--- src/rtl/parking_pkg.sv ---
// Shared definitions for the car-park gate controllers: FSM state encodings and
// active-low 7-segment glyphs in bit order {g,f,e,d,c,b,a}.
package parking_pkg;

   typedef enum logic [2:0] {
      IDLE       = 3'd0,
      WAIT_TOKEN = 3'd1,
      DENY       = 3'd2,
      OPEN       = 3'd3,
      STOP       = 3'd4
   } state_t;

   localparam logic [6:0] SEG_BLANK = 7'h7F;
   localparam logic [6:0] SEG_E     = 7'b000_0110;
   localparam logic [6:0] SEG_H     = 7'b000_1001;
   localparam logic [6:0] SEG_6     = 7'b000_0010;
   localparam logic [6:0] SEG_0     = 7'b100_0000;
   localparam logic [6:0] SEG_5     = 7'b001_0010;
   localparam logic [6:0] SEG_P     = 7'b000_1100;

endpackage

--- src/rtl/parking_occupancy_cnt.sv ---
// Saturating up/down occupancy counter; simultaneous inc and dec cancel out.
// lot_full is registered together with the count.
module parking_occupancy_cnt #(
   parameter int CAPACITY = 15,
   parameter int CNT_W    = 4
) (
   input  logic             clk,
   input  logic             rst_n,
   input  logic             inc,
   input  logic             dec,
   output logic [CNT_W-1:0] occupancy,
   output logic             lot_full
);

   localparam logic [CNT_W-1:0] CAP = CNT_W'(CAPACITY);

   logic [CNT_W-1:0] occ_nxt;

   always_comb begin
      occ_nxt = occupancy;
      if (inc && !dec && occupancy != CAP)
         occ_nxt = occupancy + 1'b1;
      else if (dec && !inc && occupancy != '0)
         occ_nxt = occupancy - 1'b1;
   end

   always_ff @(posedge clk or negedge rst_n) begin
      if (!rst_n) begin
         occupancy <= '0;
         lot_full  <= 1'b0;
      end else begin
         occupancy <= occ_nxt;
         lot_full  <= (occ_nxt == CAP);
      end
   end

endmodule

--- src/rtl/parking_exit_gate.sv ---
// Exit-side gate controller: token check, tailgate stop, lamps, 7-seg and occupancy.
// Optional EXIT_TIMEOUT_EN: DENY falls back to IDLE after TIMEOUT_CYC cycles.
module parking_exit_gate
   import parking_pkg::*;
#(
   parameter logic [1:0] EXIT_CODE   = 2'b11,
   parameter int         WAIT_CYC    = 3,
   parameter int         CAPACITY    = 15,
   parameter int         CNT_W       = 4,
   parameter int         TIMEOUT_CYC = 16
) (
   input  logic             clock_in,
   input  logic             rst_in,
   input  logic             Inner_Sensor,
   input  logic             Outer_Sensor,
   input  logic [1:0]       token,
   input  logic             entry_event,
   output logic             G_LED,
   output logic             R_LED,
   output logic [6:0]       HEX_1,
   output logic [6:0]       HEX_2,
   output logic [CNT_W-1:0] occupancy,
   output logic             lot_full,
   output logic             exit_event
);

   localparam int WAIT_W = $clog2(WAIT_CYC + 2);
   localparam logic [WAIT_W-1:0] WAIT_LIM = WAIT_W'(WAIT_CYC);

   if (CAPACITY >= 2**CNT_W || TIMEOUT_CYC < 1) begin : g_bad_cfg
      $error("parking_exit_gate: CAPACITY must fit in CNT_W and TIMEOUT_CYC must be >= 1");
   end

   state_t            ps, ns;
   logic [WAIT_W-1:0] cnt_wait;
   logic              tok_ok, timeout;
   logic              g_nxt, r_nxt;
   logic [6:0]        hex1_nxt, hex2_nxt;

   assign tok_ok = (token == EXIT_CODE);

`ifdef EXIT_TIMEOUT_EN
   localparam int TMR_W = $clog2(TIMEOUT_CYC + 1);
   localparam logic [TMR_W-1:0] TMR_LAST = TMR_W'(TIMEOUT_CYC - 1);
   logic [TMR_W-1:0] deny_tmr;

   // Timer idles at zero outside DENY, so every DENY visit starts fresh.
   always_ff @(posedge clock_in or negedge rst_in) begin
      if (!rst_in)         deny_tmr <= '0;
      else if (ps == DENY) deny_tmr <= deny_tmr + 1'b1;
      else                 deny_tmr <= '0;
   end
   assign timeout = (ps == DENY) && (deny_tmr == TMR_LAST);
`else
   assign timeout = 1'b0;
`endif

   always_ff @(posedge clock_in or negedge rst_in) begin
      if (!rst_in) begin
         ps       <= IDLE;
         cnt_wait <= '0;
      end else begin
         ps       <= ns;
         cnt_wait <= (ps == WAIT_TOKEN && ns == WAIT_TOKEN) ? cnt_wait + 1'b1 : '0;
      end
   end

   always_comb begin
      ns = ps;
      case (ps)
         IDLE:       if (Inner_Sensor) ns = WAIT_TOKEN;
         WAIT_TOKEN: if (cnt_wait > WAIT_LIM) ns = tok_ok ? OPEN : DENY;
         DENY: begin
            // A valid token beats both back-away and timeout.
            if (tok_ok)             ns = OPEN;
            else if (!Inner_Sensor) ns = IDLE;
            else if (timeout)       ns = IDLE;
         end
         OPEN: begin
            if (Inner_Sensor && Outer_Sensor) ns = STOP;
            else if (Outer_Sensor)            ns = IDLE;
         end
         STOP:       if (tok_ok) ns = OPEN;
         default:    ns = IDLE;
      endcase
   end

   always_comb begin
      g_nxt    = 1'b0;
      r_nxt    = 1'b0;
      hex1_nxt = SEG_BLANK;
      hex2_nxt = SEG_BLANK;
      case (ps)
         WAIT_TOKEN: begin r_nxt = 1'b1;   hex1_nxt = SEG_E; hex2_nxt = SEG_H; end
         DENY:       begin r_nxt = ~R_LED; hex1_nxt = SEG_E; hex2_nxt = SEG_E; end
         OPEN:       begin g_nxt = ~G_LED; hex1_nxt = SEG_6; hex2_nxt = SEG_0; end
         STOP:       begin r_nxt = ~R_LED; hex1_nxt = SEG_5; hex2_nxt = SEG_P; end
         default:    ;
      endcase
   end

   always_ff @(posedge clock_in or negedge rst_in) begin
      if (!rst_in) begin
         G_LED      <= 1'b0;
         R_LED      <= 1'b0;
         HEX_1      <= SEG_BLANK;
         HEX_2      <= SEG_BLANK;
         exit_event <= 1'b0;
      end else begin
         G_LED      <= g_nxt;
         R_LED      <= r_nxt;
         HEX_1      <= hex1_nxt;
         HEX_2      <= hex2_nxt;
         exit_event <= (ps == OPEN) && (ns == IDLE);
      end
   end

   parking_occupancy_cnt #(
      .CAPACITY (CAPACITY),
      .CNT_W    (CNT_W)
   ) u_occ (
      .clk       (clock_in),
      .rst_n     (rst_in),
      .inc       (entry_event),
      .dec       (exit_event),
      .occupancy (occupancy),
      .lot_full  (lot_full)
   );

endmodule

--- config.mk ---
export PLATFORM = asap7
export DESIGN_NAME = parking_exit_gate
export DESIGN_NICKNAME = d
export VERILOG_FILES = /design/src/rtl/parking_pkg.sv /design/src/rtl/parking_occupancy_cnt.sv /design/src/rtl/parking_exit_gate.sv
export SDC_FILE = /design/constraint.sdc
export NUM_CORES = 1
export LEC_CHECK = 0
export ABC_AREA = 1
export BUFFER_PORTS_ARGS = -buffer_cell BUFx4_ASAP7_75t_R
export CORE_ASPECT_RATIO = 1.4
export CORE_MARGIN = 1
export CORE_UTILIZATION = 49
export CORNER = TC
export DETAILED_ROUTE_END_ITERATION = 10
export PLACE_DENSITY = 0.76
export SLEW_MARGIN = 20
export SYNTH_ARGS = -nofsm -noshare
export SYNTH_HDL_FRONTEND = slang
export SYNTH_SLANG_ARGS = --single-unit
--- constraint.sdc ---
# times in ps, capacitances in fF
create_clock -name clock_in -period 240 [get_ports clock_in]
set_input_delay 12 -clock clock_in [delete_from_list [all_inputs] [get_ports clock_in]]
set_output_delay 12 -clock clock_in [all_outputs]
set_load 0.5 [all_outputs]
# Word-level counts from Yosys, hierarchy flattened
# Index checks and enable logic that the tools add are counted.
# classes
div,0
mul,0
order_cmp,1
shifts,0
mux,16
n_reduce_logical,14
n_bitwise,2
addsub,3
n_eq_ne,8
# ops
cell,n
one-hot mux 7 bit (4 select lines),1
2-to-1 mux 3 bit,8
one-hot mux 7 bit (3 select lines),1
one-hot mux 3 bit (5 select lines),1
2-to-1 mux 4 bit,2
logical AND 1 bit,7
equality test 3 x 1 -> 1 bit (second input constant),2
equality test 3 x 2 -> 1 bit (second input constant),2
logical NOT 3 bit,2
adder 4 x 1 -> 4 bit (second input constant),1
equality test 4 bit (second input constant),1
!= test 4 bit (second input constant),1
nonzero test 4 bit,1
OR reduction 2 bit,2
subtractor 4 x 1 -> 4 bit (second input constant),1
adder 3 x 1 -> 3 bit (second input constant),1
equality test 3 bit (second input constant),1
greater-than comparator 3 x 2 -> 1 bit (second input constant),1
equality test 2 bit (second input constant),1
logical NOT 1 bit,2
2-to-1 mux 1 bit,2
NOT 1 bit,2
one-hot mux 1 bit (2 select lines),1
# word_totals
out_inout_bits,22
memories,0
latch_bits,0
in_bits,7
regBits,28
ram_bits,0
wordCells,53
romBits,0

# Longest topological paths before layout
# Gate-level depths: netlist of the first run.
# logic_depth
depth_word,7
ltp_mapped,8
depth_no_buf,8

# Cells and area by module
# Synthesis of the first run repeated with hierarchy kept, for this count alone.
# hier_totals
cells_unflattened,140
hier_area_um2,19.741
# by_module_without_submodules
mod,seq_area_each_um2,cells_per_inst,n_inst,area_per_inst_um2
parking_exit_gate,6.444,89,1,12.758
parking_occupancy_cnt,1.895,51,1,6.984

# Least setup slack after synthesis of the first run
# Ideal clock, no wire load.
# synth_timing
path_kind,reg-to-reg
startpoint,reg ps[1]
endpoint,reg cnt_wait[0]
t_required_ps,218.0
synth_period_minus_slack_ps,235.3
t_arrival_ps,213.3
setup_time_ps,22.0
setup_slack_ps,4.7
path_buffers,0
path_stages_with_launch,5
cell_sequence,DFFASRHQNx1 NAND2x1 NOR2x1 AOI22x1 AND4x2
# synth_between
elab_chain_cells,6
elab_cells_between_ends,16
classes_between,5 x eq/ne; 9 x mux; 2 x reduce/logical
# synth_lines
element,line,rtl
start: declaration,parking_exit_gate.sv:34,"state_t ps, ns;"
start signal: assignment,parking_exit_gate.sv:63,ps <= ns;
"2-to-1 mux 3 bit, on equally long branches","parking_exit_gate.sv:81, parking_exit_gate.sv:76",
"2-to-1 mux 3 bit, on equally long branches","parking_exit_gate.sv:80, parking_exit_gate.sv:75",
one-hot mux 3 bit (5 select lines),parking_exit_gate.sv:70,case (ps)
equality test 3 x 1 -> 1 bit,parking_exit_gate.sv:64,cnt_wait <= (ps == WAIT_TOKEN && ns == WAIT_TOKEN) ? cnt_wait + 1'b1 : '0;
logical AND 1 bit (*),parking_exit_gate.sv:64,
2-to-1 mux 3 bit (*),parking_exit_gate.sv:64,
end signal: assignment,parking_exit_gate.sv:64,
end: declaration,parking_exit_gate.sv:35,logic [WAIT_W-1:0] cnt_wait;
# Every way passes the cells marked *; elsewhere a longest branch is shown, timed or not.

# Final worst setup path of the first run
# layout_timing
startpoint,reg ps[0]
endpoint,reg cnt_wait[0]
# The elaborated chain is that of the path after synthesis.

==> results of run 1 <==
[worst max-delay path: stages, from the launching register on]
cell	delay, ps
DFFASRHQNx1	83
NAND2x1	34
NOR2x2	24
AOI22x1	32
AND4x2	39
[timing repair]
action                     in CTS  in global routing
setup buffers                   2                  0
setup endpoints to repair       4                  1
hold buffers                    4                  0
gates resized for setup         0                  1
hold endpoints to repair       23                  0
[sequential cells by signal, summed over array words and instances, names as in the netlist]
register	count
u_occ.lot_full	1
R_LED	1
G_LED	1
exit_event	1
HEX_1	2
u_occ.occupancy	4
HEX_2	6
cnt_wait	3
ps	3
[per-stage QoR]
| step | setup slack, ps | setup TNS [ps] | total power, W |
|---|---|---|---|
| floorplan | 4.71 | 0 | 0.000439 |
| global placement | -0.217 | -0.217 | 0.000526 |
| detailed placement | -5.18 | -5.18 | 0.000532 |
| CTS | 6.98 | 0 | 0.000593 |
| global route | 4.62 | 0 | 0.000612 |
| finish | 10.1 | 0 | 0.000589 |
[metal layers]
metal | wire [um] | up-vias | share of wire
M7 | 0 | - | 0
M1 | - | 474 | -
M6 | 0 | 0 | 0
M2 | 88 | 638 | 0.32
M3 | 157 | 58 | 0.57
M4 | 16 | 20 | 0.058
M5 | 12 | 0 | 0.044
[layout make-up]
cell class / count / area (um^2) / area share
Timing Repair Buffer: 37 / 3.63 / 0.150
Clock buffer: 4 / 0.394 / 0.0163
Sequential cell: 22 / 8.34 / 0.345
Tap cell: 52 / 1.52 / 0.0627
Inverter: 28 / 1.37 / 0.0567
Multi-Input combinational cell: 70 / 7.92 / 0.328
Tie cell: 23 / 1.01 / 0.0416
[cells in the mapped netlist, types with 2 or more instances]
cell	count
AND2x2	5
AND4x2	2
AO21x1	6
AOI21x1	5
BUFx2	6
BUFx3	2
DFFASRHQNx1	22
INVx1	22
INVx2	4
INVx4	2
NAND2x1	10
NAND2x2	3
NAND3x1	3
NOR2x1	10
NOR2x2	7
NOR3x1	2
OA21x2	2
OAI21x1	4
OR2x2	2
[kinds of logic (layout without fill, tap and decap cells)]
group,Yosys count,in the layout,share of synthesized area
and+or+nand+nor,47,47,0.282
buffers and inverters,37,69,0.114
DFF,22,22,0.455
AOI/OAI and AO/OA,21,21,0.129
xor gates and xnor gates,2,2,0.0175
other,1,23,0.00238
[power groups by stage]
| stage | registers (W) | logic, W | clock network (W) |
|---|---|---|---|
| finish | 0.000202 | 0.000329 | 0.0000580 |
| global route | 0.000205 | 0.000345 | 0.0000622 |
| CTS | 0.000202 | 0.000332 | 0.0000593 |
| detailed placement | 0.000208 | 0.000324 | 0 |
| global placement | 0.000207 | 0.000319 | 0 |
| floorplan | 0.000197 | 0.000242 | 0 |
[final timing paths]
| kind | startpoint | endpoint | slack (ps) | cells past startpoint |
|---|---|---|---|---|
| max | ps[0] | cnt_wait[0] | 10 | 4 |
| min | Inner_Sensor | exit_event | 5 | 3 |
| max reg2reg | ps[0] | cnt_wait[0] | 10 | 4 |
| min reg2reg | R_LED | R_LED | 65 | 1 |
| max in group asynchronous | rst_in | HEX_2[2] | 172 | 3 |
| min in group asynchronous | rst_in | ps[2] | 10 | 3 |
==> summary.md, run 1 <==
| Metric | Value |
|---|---|
| Final instance count without filler cells | `roughly 240` |
| Element type at the critical path start | `flip-flop` |
| Final count of hold timing violations | `0` |
| Period utilization | `0.958` |
| Leakage | `17.5 nW` |
| Ratio of cells with drive above 1 in the final layout | `0.391` |
| Die width | `about 7 um` |
| PwrDens | `~24000 nW/um^2` |
| Utilization after layout | `0.671` |
| Total cell area at the placement stage | `about 23 um^2` |
| Placeable core region | `between 30 and 40 um^2` |
| Overflow left after global routing | `0` |
| Fraction of registers with async set or reset after synthesis | `1.00` |
| Number of routed nets with antenna violations | `0` |
| Fmax | `4350 MHz` |
| Clock-pin transition on the worst setup and hold timing paths | `about 35 ps` |
| I/O pin total | `29` |
| Most common library cell in the layout ignoring fill and taps | `BUFx4` |
| Setup crit end kind | `flip-flop` |
| Buffer type at the clock tree root | `BUFx2` |
| Crit path DAT | `~260 ps` |
| CTS tree | `done` |
| Via count | `roughly 1200` |
| Largest net degree at the start of global routing | `23` |
| Power share of the combinational group | `0.559` |
| Yosys cell types | `30` |
| Category of the most critical setup path | `reg2reg` |
| GR M2 Demand/Resource | `0.111` |
| Number of cell rows | `26` |
| Inst Count DP | `between 200 and 250` |
| Die area | `66.2 um^2` |
| H-tree depth | `1` |
| Max-slew violations | `0` |
| Commonest non-fill, non-tap cells in the layout | `BUFx4, TIEHIx1, DFFASRHQNx1, INVx1, NAND2x1` |
| Peak supply drop | `approximately 0.0091 V` |
| Length of the first detailed-routing pass in iterations | `2` |
| Count of state elements after synthesis | `22` |
| Ranking of synthesized cells by area | `DFFASRHQNx1, NOR2x2, INVx1` |
| Routed via count divided by cell count | `slightly above 5` |
| Vias in the first global route | `around 1100` |
| Fraction of synthesized cell area taken by the top area cell type | `0.455` |
| Transition time at the pin with the least slew margin | `105 ps` |
| Clock share of power | `0.098` |
| Crit path required time | `271 ps` |
| First-pass GRT wire length | `roughly 480 um` |
| Routed wire per std cell | `1.16 um` |
| Clock insertion delay at the later pin of the skew report | `47 ps` |
| Die height | `about 9.2 um` |
| TritonCTS Sinks | `22` |
| Warnings from Yosys | `1` |
| Max Buffers Root-to-Sink | `2` |
| Post-synth top flop | `DFFASRHQNx1` |
| GR Layer Usage M3 | `0.122` |
| Part of the total power dissipated in sequential elements | `0.343` |
| Clock skew | `~3.7 ps` |
| Diode insertion count for antenna repair | `0` |
| Global-route usage over all layers | `0.0551` |
| Path class of the lowest-slack min-delay path | `in2reg` |
| Final weighted congestion in routability-driven placement | `0.503` |
| Min Hold Slack | `around 5.2 ps` |
| Total net switching power | `between 0.0002 and 0.00025 W` |
| Initial core utilization | `0.509` |
| Internal cell power | `0.000365 W` |
| DR iter-0 viols | `6` |
| TritonCTS Buffers | `3` |
| Post-DP HPWL | `239 um` |
| Share of the yosys chip area belonging to registers | `0.455` |
| Number of standard cells after synthesis | `130` |
| Remaining routing DRC violations | `0` |
| Cell taking the most area after synthesis | `DFFASRHQNx1` |
| Slew Limit Headroom | `0.671` |
| RSZ-0062 raised after global routing | `false` |
| Busiest layer in global routing | `M3` |
| Count of fill cells added during filler insertion | `199` |
| Count of input and output buffers | `27` |
| GR Util M4 | `0.0135` |
| CP Max Fanout | `5` |
| Switching power as a share of total power | `0.380` |
| Layout overhead on the synthesized area | `31.8%` |
| Mean Syn Cell Area | `0.141 um^2` |
| Final setup violation count | `0` |
| Maxcap violations | `0` |
| Mapped cell area | `roughly 18 um^2` |
| Total number of nets in the final design | `192` |
| Post-layout min period | `230 ps` |
| Detailed Route WL | `roughly 270 um` |
| Result of the run | `completed` |
| Final design instance area without fill | `roughly 24 um^2` |
Note: power is estimated with default switching activity, not from simulation.
==> run 2, diff against run 1 <==
--- a/config.mk
+++ b/config.mk
@@ -9,11 +9,13 @@
 export BUFFER_PORTS_ARGS = -buffer_cell BUFx4_ASAP7_75t_R
 export CORE_ASPECT_RATIO = 1.4
 export CORE_MARGIN = 1
-export CORE_UTILIZATION = 49
+export CORE_UTILIZATION = 50
 export CORNER = TC
 export DETAILED_ROUTE_END_ITERATION = 10
-export PLACE_DENSITY = 0.76
+export PLACE_DENSITY = 0.77
 export SLEW_MARGIN = 20
 export SYNTH_ARGS = -nofsm -noshare
 export SYNTH_HDL_FRONTEND = slang
+export SYNTH_HIERARCHICAL = 1
+export SYNTH_MINIMUM_KEEP_SIZE = 0
 export SYNTH_SLANG_ARGS = --single-unit
==> run 2 against run 1 <==
Clock skew rose by 0.65 ps. Final area rose by 4.6%. Worst setup slack improved by 4.0 ps. Die area rose by 4.1%. Largest cell class is now multi-input combinational cells. Highest routed layer unchanged.
==> summary.md, run 2 <==
| Metric | Value |
|---|---|
| First-pass GRT wire length | `496 um (+4.4%)` |
| Diode insertion count for antenna repair | `0 (unchanged)` |
| Switching power as a share of total power | `0.410 (+0.0303)` |
| Count of input and output buffers | `27 (unchanged)` |
| Flip-flop count of the largest register after layout | `5 (-1)` |
| PwrDens | `23400 nW/um^2 (-4.1%)` |
| Element type at the critical path start | `flip-flop` |
| Number of routed nets with antenna violations | `0 (unchanged)` |
| Result of the run | `completed` |
| Clock share of power | `0.072 (-0.026)` |
| CP Max Fanout | `4 (-1)` |
| Total number of nets in the final design | `204 (+6.3%)` |
| Transition time at the pin with the least slew margin | `105 ps (-0.0985 ps)` |
| Power share of the combinational group | `0.610 (+0.051)` |
| Number of cell rows | `27 (+3.8%)` |
| Via count | `1205 (+1.3%)` |
| Placeable core region | `38.2 um^2 (+6.0%)` |
| Period utilization | `0.941 (-0.0165)` |
| Overflow left after global routing | `0 (unchanged)` |
| Commonest non-fill, non-tap cells in the layout | `BUFx4, TIEHIx1, DFFASRHQNx1, INVx1, NOR2x1` |
| Buffer type at the clock tree root | `BUFx2` |
| Ratio of cells with drive above 1 in the final layout | `0.364 (-0.0272)` |
| Detailed Route WL | `286 um (+4.4%)` |
| Path class of the lowest-slack min-delay path | `in2reg` |
| Die height | `9.43 um (+2.1%)` |
| Internal cell power | `0.000349 W (-4.6%)` |
| Die area | `69.0 um^2 (+4.1%)` |
| Crit path DAT | `261 ps (about the same)` |
| Fraction of synthesized cell area taken by the top area cell type | `0.422 (-0.0322)` |
| Mean Syn Cell Area | `0.141 um^2 (about the same)` |
| I/O pin total | `29 (unchanged)` |
| Clock skew | `4.35 ps (+0.647 ps)` |
| Max Buffers Root-to-Sink | `2 (unchanged)` |
| Remaining routing DRC violations | `0 (unchanged)` |
| Final worst slack | `14.0 ps (+3.96 ps)` |
| Register with the highest flop count | `HEX_2` |
| Most common library cell in the layout ignoring fill and taps | `BUFx4` |
| Synth top cells by count | `DFFASRHQNx1, INVx1, NOR2x1, NAND2x1, AOI21x1` |
| CTS tree | `done` |
| DR iter-0 viols | `11 (+5)` |
| Inst Count DP | `240 (+6.2%)` |
| Vias in the first global route | `1170 (+3.9%)` |
| Die width | `7.31 um (+2.0%)` |
| Clock insertion delay at the later pin of the skew report | `46 ps (about the same)` |
| Fraction of registers with async set or reset after synthesis | `1.00 (unchanged)` |
| Worst reg2reg setup slack | `14 ps (+4 ps)` |
| Share of the yosys chip area belonging to registers | `0.422 (-0.0322)` |
| Max-slew violations | `0 (unchanged)` |
| Number of standard cells after synthesis | `140 (+7.7%)` |
| Final instance count without filler cells | `249 (+5.5%)` |
| Final setup TNS | `0 ps (unchanged)` |
| Worst setup timing slack at the placement stage | `8.86 ps (+14.0 ps)` |
| Post-synth top flop | `DFFASRHQNx1` |
| Total cell area at the placement stage | `24.5 um^2 (+5.6%)` |
| Number of cells upsized or downsized after cts | `0 (unchanged)` |
| Setup crit end kind | `flip-flop` |
| Final design instance area without fill | `25.3 um^2 (+4.6%)` |
| Maxcap violations | `0 (unchanged)` |
| Yosys cell types | `27 (-10%)` |
| Crit path required time | `275 ps (+4 ps)` |
| GR M2 Demand/Resource | `0.110 (-0.00141)` |
| RSZ-0062 raised after global routing | `false` |
| GR Layer Usage M3 | `0.122 (-0.000626)` |
| Length of the first detailed-routing pass in iterations | `2 (unchanged)` |
| Total net switching power | `0.000242 W (+8.3%)` |
| Final weighted congestion in routability-driven placement | `0.503 (about the same)` |
| Post-DP HPWL | `252 um (+5.4%)` |
| Layout overhead on the synthesized area | `28.1%` |
| TritonCTS Buffers | `3 (unchanged)` |
| Ranking of synthesized cells by area | `DFFASRHQNx1, NOR2x1, NAND2x1` |
| Post-layout min period | `226 ps (-3.96 ps)` |
| Warnings from Yosys | `33 (+32)` |
| Category of the most critical setup path | `reg2reg` |
| Fmax | `4430 MHz (+1.8%)` |
| Cell taking the most area after synthesis | `DFFASRHQNx1` |
| Global-route usage over all layers | `0.0563 (+0.00123)` |
| TritonCTS Sinks | `22 (unchanged)` |
| Clock-pin transition on the worst setup and hold timing paths | `35 ps (about the same)` |
| Leakage | `18.1 nW (+3.5%)` |
| Largest net degree at the start of global routing | `23 (unchanged)` |
| Part of the total power dissipated in sequential elements | `0.317 (-0.026)` |
| Final count of hold timing violations | `0 (unchanged)` |
| Count of fill cells added during filler insertion | `194 (-2.5%)` |
| GR Util M4 | `0.0194 (+0.00588)` |
| Routed via count divided by cell count | `4.84 (-4.0%)` |
| Count of state elements after synthesis | `22 (unchanged)` |
| Mapped cell area | `19.7 um^2 (+7.6%)` |
| Largest registers ranked by flip-flop count | `HEX_2: 5 flops, u_occ/occupancy: 4 flops` |
| Busiest layer in global routing | `M3` |
| Routed wire per std cell | `1.15 um (-1.1%)` |
| Peak supply drop | `0.0101 V (+11%)` |
| Final setup violation count | `0 (unchanged)` |
| Slew Limit Headroom | `0.671 (about the same)` |
| H-tree depth | `1 (unchanged)` |
| Initial core utilization | `0.517 (+0.00767)` |
## run 2: what timing repair did
action | 4_1_cts | 5_1_grt
setup endpoints to repair | 0 | 1
setup buffers | 0 | 2
hold buffers | 4 | 0
endpoints found under the hold margin | 23 | 0
## run 2: metal layers
metal,vias up,routed length [um]
M1,490,-
M2,628,86
M3,64,162
M4,23,22
M5,0,14
M6,0,0
M7,-,0
## run 2: logic make-up after synthesis
| group | share of synthesized area |
|---|---|
| xor+xnor | 0.0162 |
| simple gates | 0.320 |
| other cells | 0.00443 |
| flops | 0.422 |
| compound gates | 0.0938 |
| buf+inv | 0.143 |
## run 2: power by group through the flow
stage | clock [W] | combinational [W] | sequential (W)
2_1_floorplan | 0 | 0.000272 | 0.000195
3_3_place_gp | 0 | 0.000332 | 0.000202
6_report | 0.0000428 | 0.000361 | 0.000187
4_1_cts | 0.0000437 | 0.000339 | 0.000200
5_1_grt | 0.0000464 | 0.000380 | 0.000190
3_5_place_dp | 0 | 0.000337 | 0.000204
## run 2: worst paths after layout
path,start,to,cells after the start
min,token[1],ps[2],4
min in group asynchronous,rst_in,R_LED,3
min reg2reg,G_LED,G_LED,1
max,ps[1],exit_event,6
max reg2reg,ps[1],exit_event,6
max in group asynchronous,rst_in,HEX_2[2],3
## run 2: layout make-up
class                      instances  area (um^2)  area share
multi-input combinational         76         8.49       0.335
sequential                        22         8.34       0.330
timing repair buffer              41         4.10       0.162
inverter                          30         1.57      0.0622
tap                               54         1.57      0.0622
tie                               23         1.01      0.0398
clock buffer                       3        0.219     0.00865
## run 2: worst max-delay path, stage by stage, from the launching register on
cell         delay [ps]
DFFASRHQNx1          85
NAND2x2              32
NOR2x1               28
NAND2x2              16
OAI21x1              13
OR2x2                28
NOR2x2               10
## run 2: stage by stage
step	utilization	hold slack [ps]	power (W)
floorplan	-	-14.7	0.000468
global placement	0.641	24.0	0.000534
detailed placement	0.641	24.6	0.000541
CTS	0.655	5.45	0.000583
global route	0.662	4.65	0.000616
finish	0.662	5.79	0.000591
